Note: the PDK is modified. The flow below ran on IHP SG13G2 with a modified .lib file, in which the cells' delays, pin capacitances and power were randomly rescaled. The results are therefore not those of the original IHP SG13G2. The other PDK files (.lef, .gds, wire RC) are unchanged.

<file path="src/rtl/seq_divider.sv">
// Restoring divider: 2*WIDTH-bit dividend / WIDTH-bit divisor, one quotient bit per clock.
// Latency 2*WIDTH clocks start-to-done (divide-by-zero: 1); start is ignored while busy.
module seq_divider #(
  parameter int WIDTH = 5
) (
  input  logic               clk,
  input  logic               rst_n,
  input  logic               start,
  input  logic [2*WIDTH-1:0] dividend,
  input  logic [WIDTH-1:0]   divisor,
  output logic               busy,
  output logic               done,
  output logic [2*WIDTH-1:0] quotient,
  output logic [WIDTH-1:0]   remainder,
  output logic               div_by_zero
);

  localparam int DW = 2 * WIDTH;
  localparam int CW = $clog2(DW + 1);

  typedef enum logic [1:0] {IDLE, RUN, DONE} state_t;

  state_t           state_q;
  logic [CW-1:0]    count_q;
  logic [DW-1:0]    shreg_q;
  logic [WIDTH-1:0] dvs_q;
  logic [WIDTH:0]   prem_q;
  logic             busy_q;
  logic             done_q;
  logic             dbz_q;
  logic [DW-1:0]    quo_q;
  logic [WIDTH-1:0] rem_q;

  logic [WIDTH:0]   prem_shift;
  logic [WIDTH:0]   prem_d;
  logic             ge;
  logic [DW-1:0]    shreg_d;

  // shreg_q shifts the dividend out at the top and collects quotient bits at the bottom
  always_comb begin
    prem_shift = (WIDTH + 1)'({prem_q, shreg_q[DW-1]});
    ge         = prem_shift >= {1'b0, dvs_q};
    prem_d     = ge ? (prem_shift - {1'b0, dvs_q}) : prem_shift;
    shreg_d    = {shreg_q[DW-2:0], ge};
  end

  always_ff @(posedge clk or negedge rst_n) begin
    if (!rst_n) begin
      state_q <= IDLE;
      count_q <= '0;
      shreg_q <= '0;
      dvs_q   <= '0;
      prem_q  <= '0;
      busy_q  <= 1'b0;
      done_q  <= 1'b0;
      dbz_q   <= 1'b0;
      quo_q   <= '0;
      rem_q   <= '0;
    end else begin
      case (state_q)
        IDLE, DONE: begin
          done_q  <= 1'b0;
          state_q <= IDLE;
          if (start) begin
            if (divisor != '0) begin
              shreg_q <= dividend;
              dvs_q   <= divisor;
              prem_q  <= '0;
              count_q <= '0;
              busy_q  <= 1'b1;
              state_q <= RUN;
            end else begin
              quo_q   <= '1;
              rem_q   <= '0;
              dbz_q   <= 1'b1;
              done_q  <= 1'b1;
              state_q <= DONE;
            end
          end
        end
        RUN: begin
          shreg_q <= shreg_d;
          prem_q  <= prem_d;
          count_q <= count_q + CW'(1);
          if (count_q == CW'(DW - 1)) begin
            quo_q   <= shreg_d;
            rem_q   <= prem_d[WIDTH-1:0];
            dbz_q   <= 1'b0;
            busy_q  <= 1'b0;
            done_q  <= 1'b1;
            state_q <= DONE;
          end
        end
        default: state_q <= IDLE;
      endcase
    end
  end

  assign busy        = busy_q;
  assign done        = done_q;
  assign quotient    = quo_q;
  assign remainder   = rem_q;
  assign div_by_zero = dbz_q;

endmodule

</file>
<file path="config.mk">
export PLATFORM = ihp-sg13g2
export DESIGN_NAME = seq_divider
export DESIGN_NICKNAME = d
export VERILOG_FILES = /design/src/rtl/seq_divider.sv
export SDC_FILE = /design/constraint.sdc
export NUM_CORES = 1
export LEC_CHECK = 0
export ABC_AREA = 0
export BUFFER_PORTS_ARGS = -buffer_cell sg13g2_buf_2
export CAP_MARGIN = 20
export CORE_ASPECT_RATIO = 1.1
export CORE_MARGIN = 22
export CORE_UTILIZATION = 40
export DETAILED_ROUTE_END_ITERATION = 12
export GPL_TIMING_DRIVEN = 0
export LIB_FILES = /design/modified/sg13g2_stdcell_typ_1p20V_25C.lib
export PLACE_DENSITY = 0.66
export SYNTH_ARGS = -nofsm -noshare
export SYNTH_HDL_FRONTEND = slang
export SYNTH_SLANG_ARGS = --single-unit
export TNS_END_PERCENT = 50
</file>
<file path="constraint.sdc">
create_clock -name clk -period 2.3 [get_ports clk]
set_clock_uncertainty 0.05 [all_clocks]
set_input_delay 0.23 -clock clk [delete_from_list [all_inputs] [get_ports clk]]
set_output_delay 0.23 -clock clk [all_outputs]
set_load 0.05 [all_outputs]
</file>
<file path="ihp-sg13g2_excerpts/config.mk">
# Excerpt of ihp-sg13g2/config.mk
# The design's config.mk overrides what is set with ?=.
export DONT_USE_CELLS += \
sg13g2_lgcp_1 \
sg13g2_sighold \
sg13g2_slgcp_1 \
sg13g2_dfrbp_2
export CORE_MARGIN ?= 17.5
export PLACE_DENSITY ?= 0.65
export MIN_ROUTING_LAYER    ?= Metal2
export MAX_ROUTING_LAYER    ?= Metal5
</file>
<file path="ihp-sg13g2_excerpts/tech.lef">
# Excerpt of ihp-sg13g2/lef/sg13g2_tech.lef
LAYER Metal2
  TYPE ROUTING ;
  DIRECTION VERTICAL ;
  PITCH 0.48 ;
  WIDTH 0.20 ;
END Metal2
LAYER Metal3
  TYPE ROUTING ;
  DIRECTION HORIZONTAL ;
  PITCH 0.42 ;
  WIDTH 0.20 ;
END Metal3
LAYER Metal4
  TYPE ROUTING ;
  DIRECTION VERTICAL ;
  PITCH 0.48 ;
  WIDTH 0.20 ;
END Metal4
LAYER Metal5
  TYPE ROUTING ;
  DIRECTION HORIZONTAL ;
  PITCH 0.42 ;
  WIDTH 0.20 ;
END Metal5
# Excerpt of ihp-sg13g2/lef/sg13g2_stdcell.lef
SITE CoreSite
  CLASS CORE ;
  SIZE 0.48 BY 3.78 ;
END CoreSite
</file>
<file path="ihp-sg13g2_excerpts/setRC.tcl">
# Excerpt of ihp-sg13g2/setRC.tcl
# kohm/um and pF/um, for estimates until the routed wires are extracted.
set_layer_rc -layer Metal2 -resistance 2.53519E-03 -capacitance 1.69121E-04
set_layer_rc -layer Metal3 -resistance 1.54329E-03 -capacitance 1.82832E-04
set_layer_rc -layer Metal4 -resistance 6.31424E-04 -capacitance 1.66454E-04
set_layer_rc -layer Metal5 -resistance 6.84051E-04 -capacitance 8.57431E-05
set_wire_rc -signal -resistance 2.07259E-03 -capacitance 1.73072E-04
set_wire_rc -clock -resistance 2.48603E-03 -capacitance 1.44812E-04
</file>
<file path="ihp-sg13g2_excerpts/modified/cells.lib">
/* modified .lib (not the original values) */
/* An excerpt, not the whole library; the values are the modified ones that the flow read. It holds,
   for a selection of cell families, the type with the most total area after synthesis of run 1.
   Some cells of the worst setup path after synthesis of run 1 are included. Delay tables are given
   for some arcs of that path, cut to the rows and columns near its slews and loads. Of an arc's
   conditions, only those that set its delay on the path are kept. Further tables are examples, with
   their first few index points only. Other cells, attributes and tables are omitted. */
/* /design/modified/sg13g2_stdcell_typ_1p20V_25C.lib (modified) */
library (sg13g2_stdcell_typ_1p20V_25C) {
  delay_model : table_lookup;
  capacitive_load_unit (1,pf);
  leakage_power_unit : "1pW";
  time_unit : "1ns";
  voltage_unit : "1V";
  nom_voltage : 1.2;
  power_lut_template (POWER_7x7ds1) {
    variable_1 : input_transition_time;
    variable_2 : total_output_net_capacitance;
  }
  lu_table_template (TIMING_DELAY_7x7ds1) {
    variable_1 : input_net_transition;
    variable_2 : total_output_net_capacitance;
  }
  power_lut_template (passive_POWER_7x1ds1) {
    variable_1 : input_transition_time;
  }
  cell (sg13g2_a21oi_1) {
    area : 9.072;
    cell_leakage_power : 98.4502;
    pin (Y) {
      direction : "output";
      function : "!((A1*A2)+B1)";
      timing () {
        related_pin : "A1";
        timing_sense : negative_unate;
        timing_type : combinational;
        cell_rise (TIMING_DELAY_7x7ds1) {
          index_1 ("0.0186, 0.0966, 0.174");
          index_2 ("0.001, 0.0234, 0.039");
          values ( \
            "0.0379973, 0.144749, 0.217676", \
            "0.0588447, 0.171041, 0.244311", \
            "0.0702566, 0.193146, 0.267349" \
          );
        }
      }
    }
    pin (A1) {
      direction : "input";
      capacitance : 0.00274267;
    }
    pin (A2) {
      direction : "input";
      capacitance : 0.00277504;
    }
    pin (B1) {
      direction : "input";
      capacitance : 0.00261924;
    }
  }
  cell (sg13g2_and2_1) {
    area : 9.072;
    cell_leakage_power : 101.831;
    pin (X) {
      direction : "output";
      function : "(A*B)";
      timing () {
        related_pin : "B";
        timing_sense : positive_unate;
        timing_type : combinational;
        cell_fall (TIMING_DELAY_7x7ds1) {
          index_1 ("0.0186, 0.0966");
          index_2 ("0.001, 0.0234");
          values ( \
            "0.0571437, 0.109707", \
            "0.0905503, 0.144166" \
          );
        }
      }
    }
    pin (A) {
      direction : "input";
      capacitance : 0.00200862;
    }
    pin (B) {
      direction : "input";
      capacitance : 0.00200353;
    }
  }
  cell (sg13g2_buf_8) {
    area : 23.5872;
    cell_leakage_power : 443.322;
    pin (X) {
      direction : "output";
      function : "A";
      timing () {
        related_pin : "A";
        timing_sense : positive_unate;
        timing_type : combinational;
        cell_rise (TIMING_DELAY_7x7ds1) {
          index_1 ("0.0186, 0.0966");
          index_2 ("0.001, 0.1872, 0.312");
          values ( \
            "0.0536356, 0.123563, 0.165675", \
            "0.0899314, 0.160987, 0.202956" \
          );
        }
      }
    }
    pin (A) {
      direction : "input";
      capacitance : 0.00676697;
    }
  }
  cell (sg13g2_dfrbpq_1) {
    area : 48.9888;
    cell_leakage_power : 541.147;
    pin (Q) {
      direction : "output";
      function : "IQ";
      timing () {
        related_pin : "CLK";
        timing_sense : non_unate;
        timing_type : rising_edge;
        cell_rise (TIMING_DELAY_7x7ds1) {
          index_1 ("0.0186, 0.0966, 0.174");
          index_2 ("0.001, 0.0234");
          values ( \
            "0.0969134, 0.137365", \
            "0.120207, 0.161015", \
            "0.136122, 0.176855" \
          );
        }
      }
    }
    pin (CLK) {
      direction : "input";
      capacitance : 0.0025758;
      internal_power () {
        rise_power (passive_POWER_7x1ds1) {
          index_1 ("0.0186, 0.0966");
          values ( \
            "0.0134771, 0.0130058" \
          );
        }
      }
    }
    pin (D) {
      direction : "input";
      capacitance : 0.00132025;
    }
    pin (RESET_B) {
      direction : "input";
      capacitance : 0.00473059;
    }
    ff (IQ,IQN) {
      clear : "RESET_B'";
      clocked_on : "CLK";
      next_state : "D";
    }
  }
  cell (sg13g2_inv_1) {
    area : 5.4432;
    cell_leakage_power : 44.1022;
    pin (Y) {
      direction : "output";
      function : "!(A)";
    }
    pin (A) {
      direction : "input";
      capacitance : 0.00301082;
    }
  }
  cell (sg13g2_inv_4) {
    area : 10.8864;
    pin (Y) {
      direction : "output";
      function : "!(A)";
      timing () {
        related_pin : "A";
        timing_sense : negative_unate;
        timing_type : combinational;
        cell_rise (TIMING_DELAY_7x7ds1) {
          index_1 ("0.0186, 0.0966, 0.174");
          index_2 ("0.001, 0.0936");
          values ( \
            "0.013368, 0.0675277", \
            "0.0248528, 0.101459", \
            "0.0303767, 0.128272" \
          );
        }
      }
    }
    pin (A) {
      direction : "input";
      capacitance : 0.0117822;
    }
  }
  cell (sg13g2_mux2_1) {
    area : 18.144;
    cell_leakage_power : 182.291;
    pin (X) {
      direction : "output";
      function : "(!S*A0)+(S*A1)";
      timing () {
        related_pin : "S";
        timing_sense : negative_unate;
        timing_type : combinational;
        when : "(A0 * !A1)";
        cell_fall (TIMING_DELAY_7x7ds1) {
          index_1 ("0.0186, 0.0966");
          index_2 ("0.001, 0.0234");
          values ( \
            "0.117816, 0.173981", \
            "0.146193, 0.202297" \
          );
        }
      }
      internal_power () {
        related_pin : "S";
        rise_power (POWER_7x7ds1) {
          index_1 ("0.0186, 0.0966");
          index_2 ("0.001, 0.0234");
          values ( \
            "0.0124352, 0.0129566", \
            "0.01231, 0.012805" \
          );
        }
      }
    }
    pin (A0) {
      direction : "input";
      capacitance : 0.00283616;
    }
    pin (A1) {
      direction : "input";
      capacitance : 0.0029423;
    }
    pin (S) {
      direction : "input";
      capacitance : 0.00515132;
    }
  }
  cell (sg13g2_nand2_1) {
    area : 7.2576;
    cell_leakage_power : 83.683;
    pin (Y) {
      direction : "output";
      function : "!(A*B)";
    }
    pin (A) {
      direction : "input";
      capacitance : 0.0026262;
    }
    pin (B) {
      direction : "input";
      capacitance : 0.00271009;
    }
  }
  cell (sg13g2_nand2_2) {
    area : 10.8864;
    pin (Y) {
      direction : "output";
      function : "!(A*B)";
      timing () {
        related_pin : "A";
        timing_sense : negative_unate;
        timing_type : combinational;
        cell_fall (TIMING_DELAY_7x7ds1) {
          index_1 ("0.0186, 0.0966");
          index_2 ("0.001, 0.0468");
          values ( \
            "0.0227624, 0.105359", \
            "0.0399046, 0.139306" \
          );
        }
      }
    }
    pin (A) {
      direction : "input";
      capacitance : 0.00508837;
    }
    pin (B) {
      direction : "input";
      capacitance : 0.00519895;
    }
  }
  cell (sg13g2_nor2_1) {
    area : 7.2576;
    cell_leakage_power : 55.5587;
    pin (Y) {
      direction : "output";
      function : "!(A+B)";
    }
    pin (A) {
      direction : "input";
      capacitance : 0.00343597;
    }
    pin (B) {
      direction : "input";
      capacitance : 0.00329854;
    }
  }
  cell (sg13g2_nor2b_2) {
    area : 12.7008;
    pin (Y) {
      direction : "output";
      function : "!(A+!B_N)";
      timing () {
        related_pin : "B_N";
        timing_sense : positive_unate;
        timing_type : combinational;
        cell_rise (TIMING_DELAY_7x7ds1) {
          index_1 ("0.0186, 0.0966");
          index_2 ("0.001, 0.0468");
          values ( \
            "0.053419, 0.145508", \
            "0.0792771, 0.171446" \
          );
        }
      }
    }
    pin (A) {
      direction : "input";
      capacitance : 0.00640896;
    }
    pin (B_N) {
      direction : "input";
      capacitance : 0.00302893;
    }
  }
  cell (sg13g2_o21ai_1) {
    area : 9.072;
    cell_leakage_power : 119.042;
    pin (Y) {
      direction : "output";
      function : "!((A1+A2)*B1)";
      timing () {
        related_pin : "A1";
        timing_sense : negative_unate;
        timing_type : combinational;
        cell_rise (TIMING_DELAY_7x7ds1) {
          index_1 ("0.0186, 0.0966");
          index_2 ("0.001, 0.0234");
          values ( \
            "0.0494627, 0.165484", \
            "0.0705577, 0.189464" \
          );
        }
      }
      internal_power () {
        related_pin : "B1";
        rise_power (POWER_7x7ds1) {
          index_1 ("0.0186, 0.0966, 0.174");
          index_2 ("0.001, 0.0234");
          values ( \
            "0.00208863, 0.002722", \
            "0.00189948, 0.00243091", \
            "0.00208235, 0.00225251" \
          );
        }
      }
    }
    pin (A1) {
      direction : "input";
      capacitance : 0.00276467;
    }
    pin (A2) {
      direction : "input";
      capacitance : 0.00273929;
    }
    pin (B1) {
      direction : "input";
      capacitance : 0.0026319;
    }
  }
  cell (sg13g2_or3_1) {
    area : 12.7008;
    cell_leakage_power : 135.335;
    pin (X) {
      direction : "output";
      function : "(A+B+C)";
      timing () {
        related_pin : "A";
        timing_sense : positive_unate;
        timing_type : combinational;
        cell_rise (TIMING_DELAY_7x7ds1) {
          index_1 ("0.0186, 0.0966, 0.174");
          index_2 ("0.001, 0.0234, 0.039");
          values ( \
            "0.0438984, 0.089894, 0.119617", \
            "0.0717006, 0.117964, 0.14766", \
            "0.0906025, 0.137609, 0.167279" \
          );
        }
      }
    }
    pin (A) {
      direction : "input";
      capacitance : 0.00217915;
    }
    pin (B) {
      direction : "input";
      capacitance : 0.00212321;
    }
    pin (C) {
      direction : "input";
      capacitance : 0.00201859;
    }
  }
  cell (sg13g2_xnor2_1) {
    area : 14.5152;
    cell_leakage_power : 202.558;
    pin (Y) {
      direction : "output";
      function : "!(A^B)";
      timing () {
        related_pin : "A";
        timing_sense : non_unate;
        timing_type : combinational;
        cell_rise (TIMING_DELAY_7x7ds1) {
          index_1 ("0.0186, 0.0966");
          index_2 ("0.001, 0.0234");
          values ( \
            "0.0620116, 0.212513", \
            "0.0934091, 0.249185" \
          );
        }
      }
    }
    pin (A) {
      direction : "input";
      capacitance : 0.00657749;
    }
    pin (B) {
      direction : "input";
      capacitance : 0.00595332;
    }
  }
}
</file>
Results with the modified .lib:
## Word-level counts from Yosys, hierarchy flattened

Cells that the tools add are included.

- Output and inout bits: 18
- Logic and storage cells: 62
- Input bits: 18
- Flip-flop bits (word level): 44

- $lt $le $gt $ge: 1
- Multiplexer cells: 33
- $add $sub $neg: 2
- Equality and inequality tests: 7
- Reductions and logical operators: 9

Operators with widths:

| operator | count |
|---|---|
| 10-bit two-way mux | 5 |
| 10-bit case mux with 2 select lines | 2 |
| 5-bit two-way mux | 6 |
| 5-bit case mux with 2 select lines | 2 |
| 1-bit two-way mux | 8 |
| 4-bit two-way mux | 2 |
| 2-bit inequality test (second input constant) | 4 |
| 4-bit case mux with 2 select lines | 1 |
| 4-bit AND reduction | 2 |
| 6-bit by 5-bit >= comparator with 1-bit output | 1 |
| 2-bit two-way mux | 3 |
| 1-bit case mux with 2 select lines | 3 |
| 3-bit AND reduction | 2 |
| 5-bit nonzero test | 1 |
| 5-bit subtractor | 1 |
| 4-bit by 1-bit adder with 4-bit output (second input constant) | 1 |
| 4-bit == test (second input constant) | 1 |
| 2-bit case mux with 2 select lines | 1 |
| 2-bit by 1-bit == test with 1-bit output (second input constant) | 1 |
| 2-bit == test (second input constant) | 1 |
| 2-bit zero test | 1 |
| 2-bit AND reduction | 1 |
| 2-bit nonzero test | 1 |
| 2-bit OR reduction | 1 |

## Logic depth before layout (Yosys ltp)

Gate-level depths: netlist of run 1.

- Depth after elaboration: 4
- Mapped depth: 9

## Worst setup path before layout of run 1

OpenSTA, ideal clock, no wires.

- Path type: input -> register
- Start point: input port divisor[3]
- End point: register quo_q[4] (netlist: quotient[4])
- Path slack: 1.342 ns
- Setup time: 0.075 ns
- Data arrival time: 0.833 ns
- Path buffers: 2
- Stages on the path: 8
- Cells stage by stage: nor4_1 nor2b_2 nand2_2 and2_1 buf_4 inv_4 buf_8 mux2_1

- Cells in the longest elaborated chain, start to end: 3

RTL lines:

| element | RTL line | source |
|---|---|---|
| start, declared | 10 | `input logic [WIDTH-1:0] divisor,` |
| 5-bit nonzero test | 65 | `if (divisor != '0) begin` |
| 2-bit inequality test (no source line) | -- |  |
| 4-bit AND reduction (no source line) | -- |  |
| end signal, assigned | 86 | `quo_q <= shreg_d;` |
| end, declared | 31 | `logic [DW-1:0] quo_q;` |

No other way between the ends.
A chain may end at the register's enable or synchronous reset.

## Final worst setup path of run 1

- Start point: register state_q[0]
- End point: register quo_q[3] (netlist: quotient[3])

- Cells in the longest elaborated chain, start to end: 4
- Elaborated cells on any way between the ends: 10

RTL lines:

| element | RTL line | source |
|---|---|---|
| start, declared | 23 | `state_t state_q;` |
| start signal, assigned | 49 | `state_q <= IDLE;` |
| start signal, assigned | 63 | `state_q <= IDLE;` |
| start signal, assigned | 71 | `state_q <= RUN;` |
| 2-bit == test / 2-bit zero test (equally long branches) | 60 | `case (state_q)` |
| 2-bit OR reduction | 60 |  |
| 2-bit inequality test (no source line) / 2-bit nonzero test (equally long branches) | -- |  |
| 4-bit AND reduction (no source line) | -- |  |

Several ways; a longest one is shown, not always the timed one.

## Cells and area after synthesis of run 1, for the excerpt's cell types

Cells by type:

| cell | count | total area (sq um) |
|---|---|---|
| dfrbpq_1 | 44 | 2155.5 |
| o21ai_1 | 28 | 254.0 |
| mux2_1 | 13 | 235.9 |
| a21oi_1 | 20 | 181.4 |
| nand2_1 | 23 | 166.9 |
| inv_1 | 18 | 98.0 |
| buf_8 | 4 | 94.3 |
| xnor2_1 | 4 | 58.1 |
| nor2_1 | 6 | 43.5 |
| or3_1 | 3 | 38.1 |
| and2_1 | 3 | 27.2 |
| nor2b_2 | 2 | 25.4 |
| inv_4 | 1 | 10.9 |
| nand2_2 | 1 | 10.9 |
| types not in the excerpt (22) | 48 | 571.4 |
| all cells | 218 | 3971.6 |

## Worst setup path after synthesis of run 1, arc by arc

OpenSTA, ideal clock, no wires.

- Path type: input -> register
- Input arrival: 0.2300 ns

Arcs:

| cell | arc | edge in and out | input slew (ns) | load (pF) | cell delay (ns) |
|---|---|---|---|---|---|
| nor4_1 | A -> Y | fall -> rise | 0.0000 | 0.0031 | 0.0915 |
| nor2b_2 | B_N -> Y | rise -> rise | 0.0776 | 0.0138 | 0.0987 |
| nand2_2 | A -> Y | rise -> fall | 0.0514 | 0.0072 | 0.0422 |
| and2_1 | B -> X | fall -> fall | 0.0382 | 0.0028 | 0.0698 |
| buf_4 | A -> X | fall -> fall | 0.0196 | 0.0223 | 0.0746 |
| inv_4 | A -> Y | fall -> rise | 0.0306 | 0.0245 | 0.0298 |
| buf_8 | A -> X | rise -> rise | 0.0275 | 0.0410 | 0.0728 |
| mux2_1 | S -> X | rise -> fall | 0.0327 | 0.0013 | 0.1238 |

- Data arrival time: 0.8332 ns
- Data required time: 2.1753 ns
- Path slack: 1.3421 ns

Results with the modified .lib:
==> results of run 1 <==
sequential cells by signal (all words and copies together) (netlist names):
signal and cells:
remainder 5, count_q 4, prem_q 5, dvs_q 5, state_q 2, done 1, busy 1, quotient 10
shreg_q 10, div_by_zero 1
logic make-up after synthesis:
family                 Yosys count  share of synthesized area
XOR/XNOR                         6                    0.02193
multiplexers                    13                    0.05939
AND/OR/NAND/NOR                 67                     0.1553
AO/OA/AOI/OAI                   59                     0.1448
buffers and inverters           29                    0.07584
flip-flops                      44                     0.5427
cell type report:
type	instances	area share
Clock buffer	13	0.04120
Timing Repair Buffer	49	0.09152
Inverter	19	0.02377
Sequential cell	44	0.4707
Buffer	10	0.04200
Multi-Input combinational cell	145	0.3308
routing by layer:
layer	vias to the layer above	part of all wire
Metal5	-	0
Metal4	0	0.043
Metal3	37	0.43
Metal2	730	0.53
Metal1	898	-
power by group:
part / internal, uW / switching [uW] / total (uW)
Sequential: 1870 / 131 / 2000
Combinational: 768 / 804 / 1570
Clock: 352 / 160 / 513
worst paths after layout:
kind | end | slack (ns) | cells past startpoint
max | quotient[3]$_DFFE_PN0P_ | 1.16 | 7
max in group asynchronous | count_q[0]$_DFFE_PN0P_ | 1.40 | 4
min | dvs_q[3]$_DFFE_PN0P_ | 0.11 | 3
max reg2reg | quotient[3]$_DFFE_PN0P_ | 1.16 | 7
min in group asynchronous | prem_q[0]$_DFFE_PN0P_ | 0.26 | 2
min reg2reg | remainder[3]$_DFFE_PN0P_ | 0.13 | 2
cell usage in the layout, fill, tap and decap left out, drive strengths merged:
cell type / n
nor4: 1
nand3b: 1
nor2: 7
xnor2: 4
dfrbpq: 44
a21o: 4
xor2: 2
or3: 4
a21oi: 20
nand4: 1
inv: 19
nand2: 24
a22oi: 4
and3: 1
o21ai: 28
and2: 3
nor3: 2
nand3: 8
or2: 1
mux2: 13
nand2b: 8
buf: 72
nor2b: 6
a221oi: 3
critical path: cells and delay by family (launching register included):
kind / cells / cell delay (ns)
simple gates: 2 / 0.20
mux: 1 / 0.11
buf+inv: 4 / 0.58
flops: 1 / 0.13
stage by stage:
step / total power [uW] / cell area, um2 / cells / util
after floorplan: 3150 / 3972 / 218 / -
after global placement: 3541 / 4289 / 253 / 0.4444
after detailed placement: 3603 / 4391 / 267 / 0.4550
after CTS: 4119 / 4580 / 280 / 0.4745
after global routing: 4284 / 4580 / 280 / 0.4745
final: 4089 / 4580 / 280 / 0.4745
==> results.json, run 1 <==
{
  "status": "completed",
  "period_minus_slack_ns": 1.141,
  "synth_ff_type": "dfrbpq_1",
  "tightest_slew_ns": 0.2311,
  "min-delay-start": "divisor[3]",
  "root_buffer": "buf_4",
  "drt-initial-drc-count": 52,
  "antenna_found_initial": 0,
  "setup_viol": 0,
  "synthesis.area_um2": 3972,
  "post-dp-hpwl_um": 5805,
  "slowest_stage": "buf_1",
  "wl_per_cell_um": 26.44,
  "pwr_density_cell_nw_per_um2": 893.0,
  "drv_slew": 0,
  "max_stage_delay_ns": 0.19,
  "wl_metal2_um": 3931,
  "cts_buffers": 9,
  "worstReg2RegStart": "state_q[0]$_DFFE_PN0P_",
  "wl_um": 7404,
  "ys_types": 36,
  "yosysTopAreaCell": "dfrbpq_1",
  "routed_via_density": 5.946,
  "cts_tree": "done",
  "finalHoldViolCount": 0,
  "num_vias": 1665,
  "routed-wl-metal3_um": 3151,
  "synth_top_cell_area_share": 0.5427,
  "gr-usage-all-layers": 0.05158,
  "grt_pass1_wl_um": 11430,
  "cts_resized": 0,
  "critPathCaptureType": "flop",
  "cp-startpoint": "state_q[0]$_DFFE_PN0P_",
  "drv_fanout": 0,
  "area_growth_pct": 15.30,
  "multi_input_area_um2": 1515,
  "grt-busiest-layer": "Metal2",
  "setup_ws_ns": 1.159,
  "max_freq_mhz": 876.3,
  "synthTopCellsByCount": "dfrbpq_1 (44), o21ai_1 (28), nand2_1 (23)",
  "start_util": 0.4115,
  "hold_buffers": 0,
  "die_w_um": 139.0,
  "pre_cts_slack_ns": 0.9619,
  "p_leak_uw": 0.2763,
  "synth_area_per_cell_um2": 18.22,
  "drc": 0,
  "wl_metal4_um": 321,
  "rows": 27,
  "min_period_over_period": 0.4962,
  "regArea_um2": 2156,
  "drive_above_1_share": 0.2393,
  "ys_seq_area_frac": 0.5427,
  "port_buffers": 35,
  "nFillCells": 571,
  "rsz0062_at_grt": "no",
  "die_area_um2": 20640,
  "cts_sinks": 44,
  "core_area_um2": 9651,
  "synth.most_common_cell": "dfrbpq_1",
  "n_antenna_cell": 0,
  "synth_fp_nets": 236,
  "synth_area_leaders": "dfrbpq_1 (54%), o21ai_1 (6.4%), mux2_1 (5.9%), a21oi_1 (4.6%), nand2_1 (4.2%)",
  "dr.pass1.iters": 4,
  "start_kind": "flop",
  "synthesis.instances": 218,
  "ctsHtreeMaxLevel": 3,
  "taps": 0,
  "grt_overflow": 0,
  "critPathRequiredTime_ns": 2.39,
  "nets": 296,
  "cts_setup_buffers": 0,
  "tns_ns": 0,
  "grt_max_degree": 9,
  "use_metal4": 0.003232,
  "ys_seq_elements": 44,
  "path_clk_slew_ns": 0.04,
  "max_slew_margin": 0.9078,
  "use_metal3": 0.07775,
  "synth_warnings": 1,
  "insertion_delay_ns": 0.21,
  "crit_path_cell_trace": "nor2b_1, buf_8, buf_1, buf_8, buf_1, nand2_1, mux2_1",
  "worstSetupPathType": "reg -> reg",
  "pin_count": 36,
  "whs_ns": 0.1063,
  "hp-class": "in -> reg",
  "clock_path_buffers": 2,
  "die_y_um": 148.5,
  "globalRoutemetal2Util": 0.1332,
  "ir_drop_uv": 4032,
  "place_congestion": 0.4967,
  "worstPathArrival_ns": 1.23,
  "drv_cap": 0,
  "crit_fanout": 8,
  "grt_pass1_vias": 1755,
  "ant_nets": 0
}
Power figures use the tool's default switching activity.
==> run 2, diff against run 1 <==
Clock period 2.3 ns to 1.1 ns, I/O delays scaled along.
Results with the modified .lib:
==> results.json, run 2 (synthesized netlist as in run 1, its figures left out) <==
{
  "status": "completed",
  "nFillCells": 556,
  "core_area_um2": 9651,
  "rows": 27,
  "tns_ns": 0,
  "worstSetupPathType": "reg -> reg",
  "drv_slew": 0,
  "num_vias": 1723,
  "setup_viol": 0,
  "worstReg2RegStart": "state_q[0]$_DFFE_PN0P_",
  "port_buffers": 35,
  "tightest_slew_ns": 0.2290,
  "cts_setup_buffers": 0,
  "hp-class": "in -> reg",
  "grt_pass1_wl_um": 11540,
  "drc": 0,
  "crit_buf_inv": 2,
  "ir_drop_uv": 8003,
  "min-delay-start": "dividend[7]",
  "hold-path-cell-count": 3,
  "setup_ws_ns": 0.07787,
  "ctsHtreeMaxLevel": 3,
  "post-dp-hpwl_um": 5805,
  "dp.cells": 267,
  "area_growth_pct": 20.92,
  "drive_above_1_share": 0.2389,
  "pre_cts_slack_ns": -0.1181,
  "dr.pass1.iters": 4,
  "die_y_um": 148.5,
  "crit_fanout": 8,
  "max_slew_margin": 0.9087,
  "nets": 309,
  "die_w_um": 139.0,
  "cpLargestDelayFamily": "simple AND/OR/NAND/NOR gates",
  "start_kind": "flop",
  "crit_path_cell_trace": "nor2b_1, nor2b_2, nor2_2, buf_2, buf_1, a21o_1",
  "max_freq_mhz": 978.3,
  "drv_cap": 0,
  "final_common_cell": "dfrbpq_1",
  "regArea_um2": 2156,
  "routed_via_density": 5.881,
  "reg2reg_slack_ns": 0.08,
  "taps": 0,
  "cts_tree": "done",
  "wl_um": 7471,
  "multi_input_area_um2": 1515,
  "critPathRequiredTime_ns": 1.19,
  "ant_nets": 0,
  "place_congestion": 0.4967,
  "grt_max_degree": 9,
  "wl_per_cell_um": 25.50,
  "max_stage_delay_ns": 0.19,
  "worstPathArrival_ns": 1.11,
  "gr-usage-all-layers": 0.05192,
  "drt-initial-drc-count": 51,
  "die_area_um2": 20640,
  "p_leak_uw": 0.2680,
  "grt_pass1_vias": 1773,
  "drv_fanout": 0,
  "hold_end": "shreg_q[7]$_DFFE_PN0P_",
  "rsz0062_at_grt": "no",
  "pwr_density_cell_nw_per_um2": 1793,
  "n_antenna_cell": 0,
  "layout.cells.non_filler": 293,
  "cts_sinks": 44,
  "period_minus_slack_ns": 1.022,
  "insertion_delay_ns": 0.21,
  "slowest_stage": "nor2b_2",
  "finalHoldViolCount": 0,
  "min_period_over_period": 0.9292,
  "cts_buffers": 9,
  "ff2ff_path_depth": 6,
  "grt_overflow": 0,
  "final_cell_mix": "dfrbpq_1 (44), buf_2 (38), o21ai_1 (28)",
  "start_util": 0.4115,
  "root_buffer": "buf_4",
  "critPathCaptureType": "flop",
  "path_clk_slew_ns": 0.04,
  "reg2reg_to": "count_q[0]$_DFFE_PN0P_",
  "clock_path_buffers": 2,
  "pin_count": 36,
  "antenna_found_initial": 0
}
[run 2: worst max path at each step]
stage / from / end / slack (ns) / cells past startpoint
after global routing: count_q[1]$_DFFE_PN0P_ / quotient[7]$_DFFE_PN0P_ / 0.007 / 9
after detailed placement: divisor[0] / quotient[6]$_DFFE_PN0P_ / -0.12 / 10
after CTS: state_q[0]$_DFFE_PN0P_ / count_q[0]$_DFFE_PN0P_ / 0.01 / 7
final: state_q[0]$_DFFE_PN0P_ / count_q[0]$_DFFE_PN0P_ / 0.08 / 6
after floorplan: divisor[3] / quotient[4]$_DFFE_PN0P_ / 0.26 / 8
after global placement: divisor[3] / count_q[3]$_DFFE_PN0P_ / 0.11 / 7
[run 2: cell type report]
class                   count  area share
flip-flops and latches     44      0.4488
repair buffers             62      0.1337
clock buffers              13     0.03929
multi-input cells         145      0.3155
plain buffers              10     0.04005
inverters                  19     0.02267
[run 2: through the flow]
stage,power [uW],area [um2],hold WS [ns],util
after floorplan,6587,3972,0.1160,-
after global placement,7404,4289,0.1215,0.4444
after detailed placement,7534,4391,0.1217,0.4550
after CTS,8648,4714,0.001229,0.4884
after global routing,9023,4803,0.004088,0.4977
final,8611,4803,0.01656,0.4977
[run 2: where the power goes]
group	switching (uW)	internal, uW
logic	1680	1670
clock network	335	736
registers	271	3920
total	2290	6320
[run 2: repair_timing]
action,in CTS,in global routing
resized for setup,2,2
cloned,0,0
hold buffers,8,5
hold endpoints to repair,8,5
setup endpoints to repair,10,14
[run 2: metal layers]
metal / vias to the layer above / routed length [um] / global-route usage
Metal1: 927 / - / -
Metal2: 761 / 4041 / 0.1343
Metal3: 35 / 3142 / 0.07809
Metal4: 0 / 286 / 0.003232
Metal5: - / 0 / 0
[run 2: worst reg2reg max path: stages, from the launching register on]
cell and delay (ns):
dfrbpq_1 0.13, nor2b_1 0.16, nor2b_2 0.19, nor2_2 0.07, buf_2 0.10, buf_1 0.16, a21o_1 0.12
==> run 3, diff against run 2 <==
Settings changed: BUFFER_PORTS_ARGS -buffer_cell sg13g2_buf_2 to not set, DONT_BUFFER_PORTS set to 1, PLACE_DENSITY 0.66 to 0.61, REMOVE_ABC_BUFFERS set to 1.
Results with the modified .lib:
==> results.json, run 3 (synthesized netlist as in run 1, its figures left out) <==
{
  "status": "finished, violations left",
  "violations": "fanout limit",
  "grt_pass1_vias": 1631,
  "tightest_slew_ns": 0.2529,
  "drc": 0,
  "cts_tree": "done",
  "p_leak_uw": 0.2855,
  "whs_ns": 0.01970,
  "die_y_um": 148.5,
  "post-dp-hpwl_um": 5117,
  "die_area_um2": 20640,
  "root_buffer": "buf_4",
  "area_growth_pct": 11.38,
  "ctsHtreeMaxLevel": 3,
  "drv_cap": 0,
  "wl_um": 7181,
  "clock_path_buffers": 2,
  "max_freq_mhz": 959.3,
  "pin_count": 36,
  "routed_via_density": 6.484,
  "grt_max_degree": 45,
  "cts_sinks": 44,
  "cp-startpoint": "prem_q[3]$_DFFE_PN0P_",
  "core_area_um2": 9651,
  "drv_fanout": 1,
  "rsz0062_at_grt": "no",
  "endpoint": "remainder[1]$_DFFE_PN0P_",
  "critPathRequiredTime_ns": 1.19,
  "post-route-util": 0.4584,
  "max_slew_margin": 0.8991,
  "n_antenna_cell": 0,
  "insertion_delay_ns": 0.21,
  "critPathCaptureType": "flop",
  "placed_area_um2": 3852,
  "wl_per_cell_um": 28.96,
  "die_w_um": 139.0,
  "crit_fanout": 5,
  "num_vias": 1608,
  "min_period_over_period": 0.9476,
  "gr-usage-all-layers": 0.05045,
  "start_util": 0.4115,
  "ir_drop_uv": 16690,
  "nets": 264,
  "final_common_cell": "dfrbpq_1",
  "ant_nets": 0,
  "final_cell_mix": "dfrbpq_1 (44), o21ai_1 (28), nand2_1 (23)",
  "drt-initial-drc-count": 88,
  "stdcell_area_um2": 4424,
  "finalHoldViolCount": 0,
  "taps": 0,
  "reg2reg_to": "remainder[1]$_DFFE_PN0P_",
  "drive_above_1_share": 0.1331,
  "grt_pass1_wl_um": 11170,
  "worstPathArrival_ns": 1.13,
  "ff2ff_path_depth": 5,
  "rows": 27,
  "setup_viol": 0,
  "pre_cts_slack_ns": -0.4345,
  "hp-class": "in -> reg",
  "drv_slew": 0,
  "pwr_density_cell_nw_per_um2": 1826,
  "worstSetupPathType": "reg -> reg",
  "path_clk_slew_ns": 0.04,
  "period_minus_slack_ns": 1.042,
  "antenna_found_initial": 0,
  "place_congestion": 0.4980,
  "port_buffers": 0,
  "worstReg2RegStart": "prem_q[3]$_DFFE_PN0P_",
  "reg2reg_slack_ns": 0.06,
  "setup_ws_ns": 0.05759,
  "dr.pass1.iters": 4,
  "grt_overflow": 0,
  "power_uw": 8079,
  "cts_buffers": 9,
  "start_kind": "flop"
}
## run 3: cell type report
cell class | instances | area, um2
sequential | 44 | 2156
inverter | 19 | 108.9
multi-input combinational | 145 | 1520
timing repair buffer | 27 | 450.0
clock buffer | 13 | 188.7
fill | 568 | 5227
## run 3: metrics by stage
stage / setup TNS, ns / instances
global placement: -1.781 / 208
finish: 0 / 248
CTS: 0 / 247
detailed placement: -7.043 / 218
global route: 0 / 248
floorplan: 0 / 208
## run 3: repair_timing
| item | in CTS | in global routing |
|---|---|---|
| setup buffers | 1 | 0 |
| hold buffers | 15 | 2 |
| hold endpoints to repair | 60 | 44 |
| setup endpoints to repair | 32 | 19 |
| pin swaps | 0 | 1 |
| gates resized for setup | 13 | 4 |
## run 3: where the power goes
group          internal (uW)  switching (uW)
clock network            736             340
logic                   1200            1020
registers               3920             854
## run 3: routing by layer
| metal | track usage | wire [um] |
|---|---|---|
| Metal2 | 0.1360 | 4000 |
| Metal3 | 0.07417 | 2982 |
| Metal4 | 0 | 199 |
| Metal5 | 0 | 0 |
## run 3: worst max-delay path: stages, from the launching register on
cell	delay, ns
dfrbpq_1	0.15
xor2_1	0.26
a221oi_1	0.10
nor2_1	0.16
mux2_1	0.18
a21oi_1	0.06
## run 3: worst min-delay path by stage
stage	slack, ns	start	cells past startpoint	endpoint
2_1_floorplan	0.12	rst_n	0	busy$_DFFE_PN0P_
3_3_place_gp	0.13	count_q[3]$_DFFE_PN0P_	1	count_q[3]$_DFFE_PN0P_
3_5_place_dp	0.13	divisor[2]	2	dvs_q[2]$_DFFE_PN0P_
4_1_cts	-0.08	rst_n	0	dvs_q[1]$_DFFE_PN0P_
5_1_grt	0.005	divisor[4]	4	div_by_zero$_DFFE_PN0P_
6_report	0.02	divisor[4]	4	div_by_zero$_DFFE_PN0P_
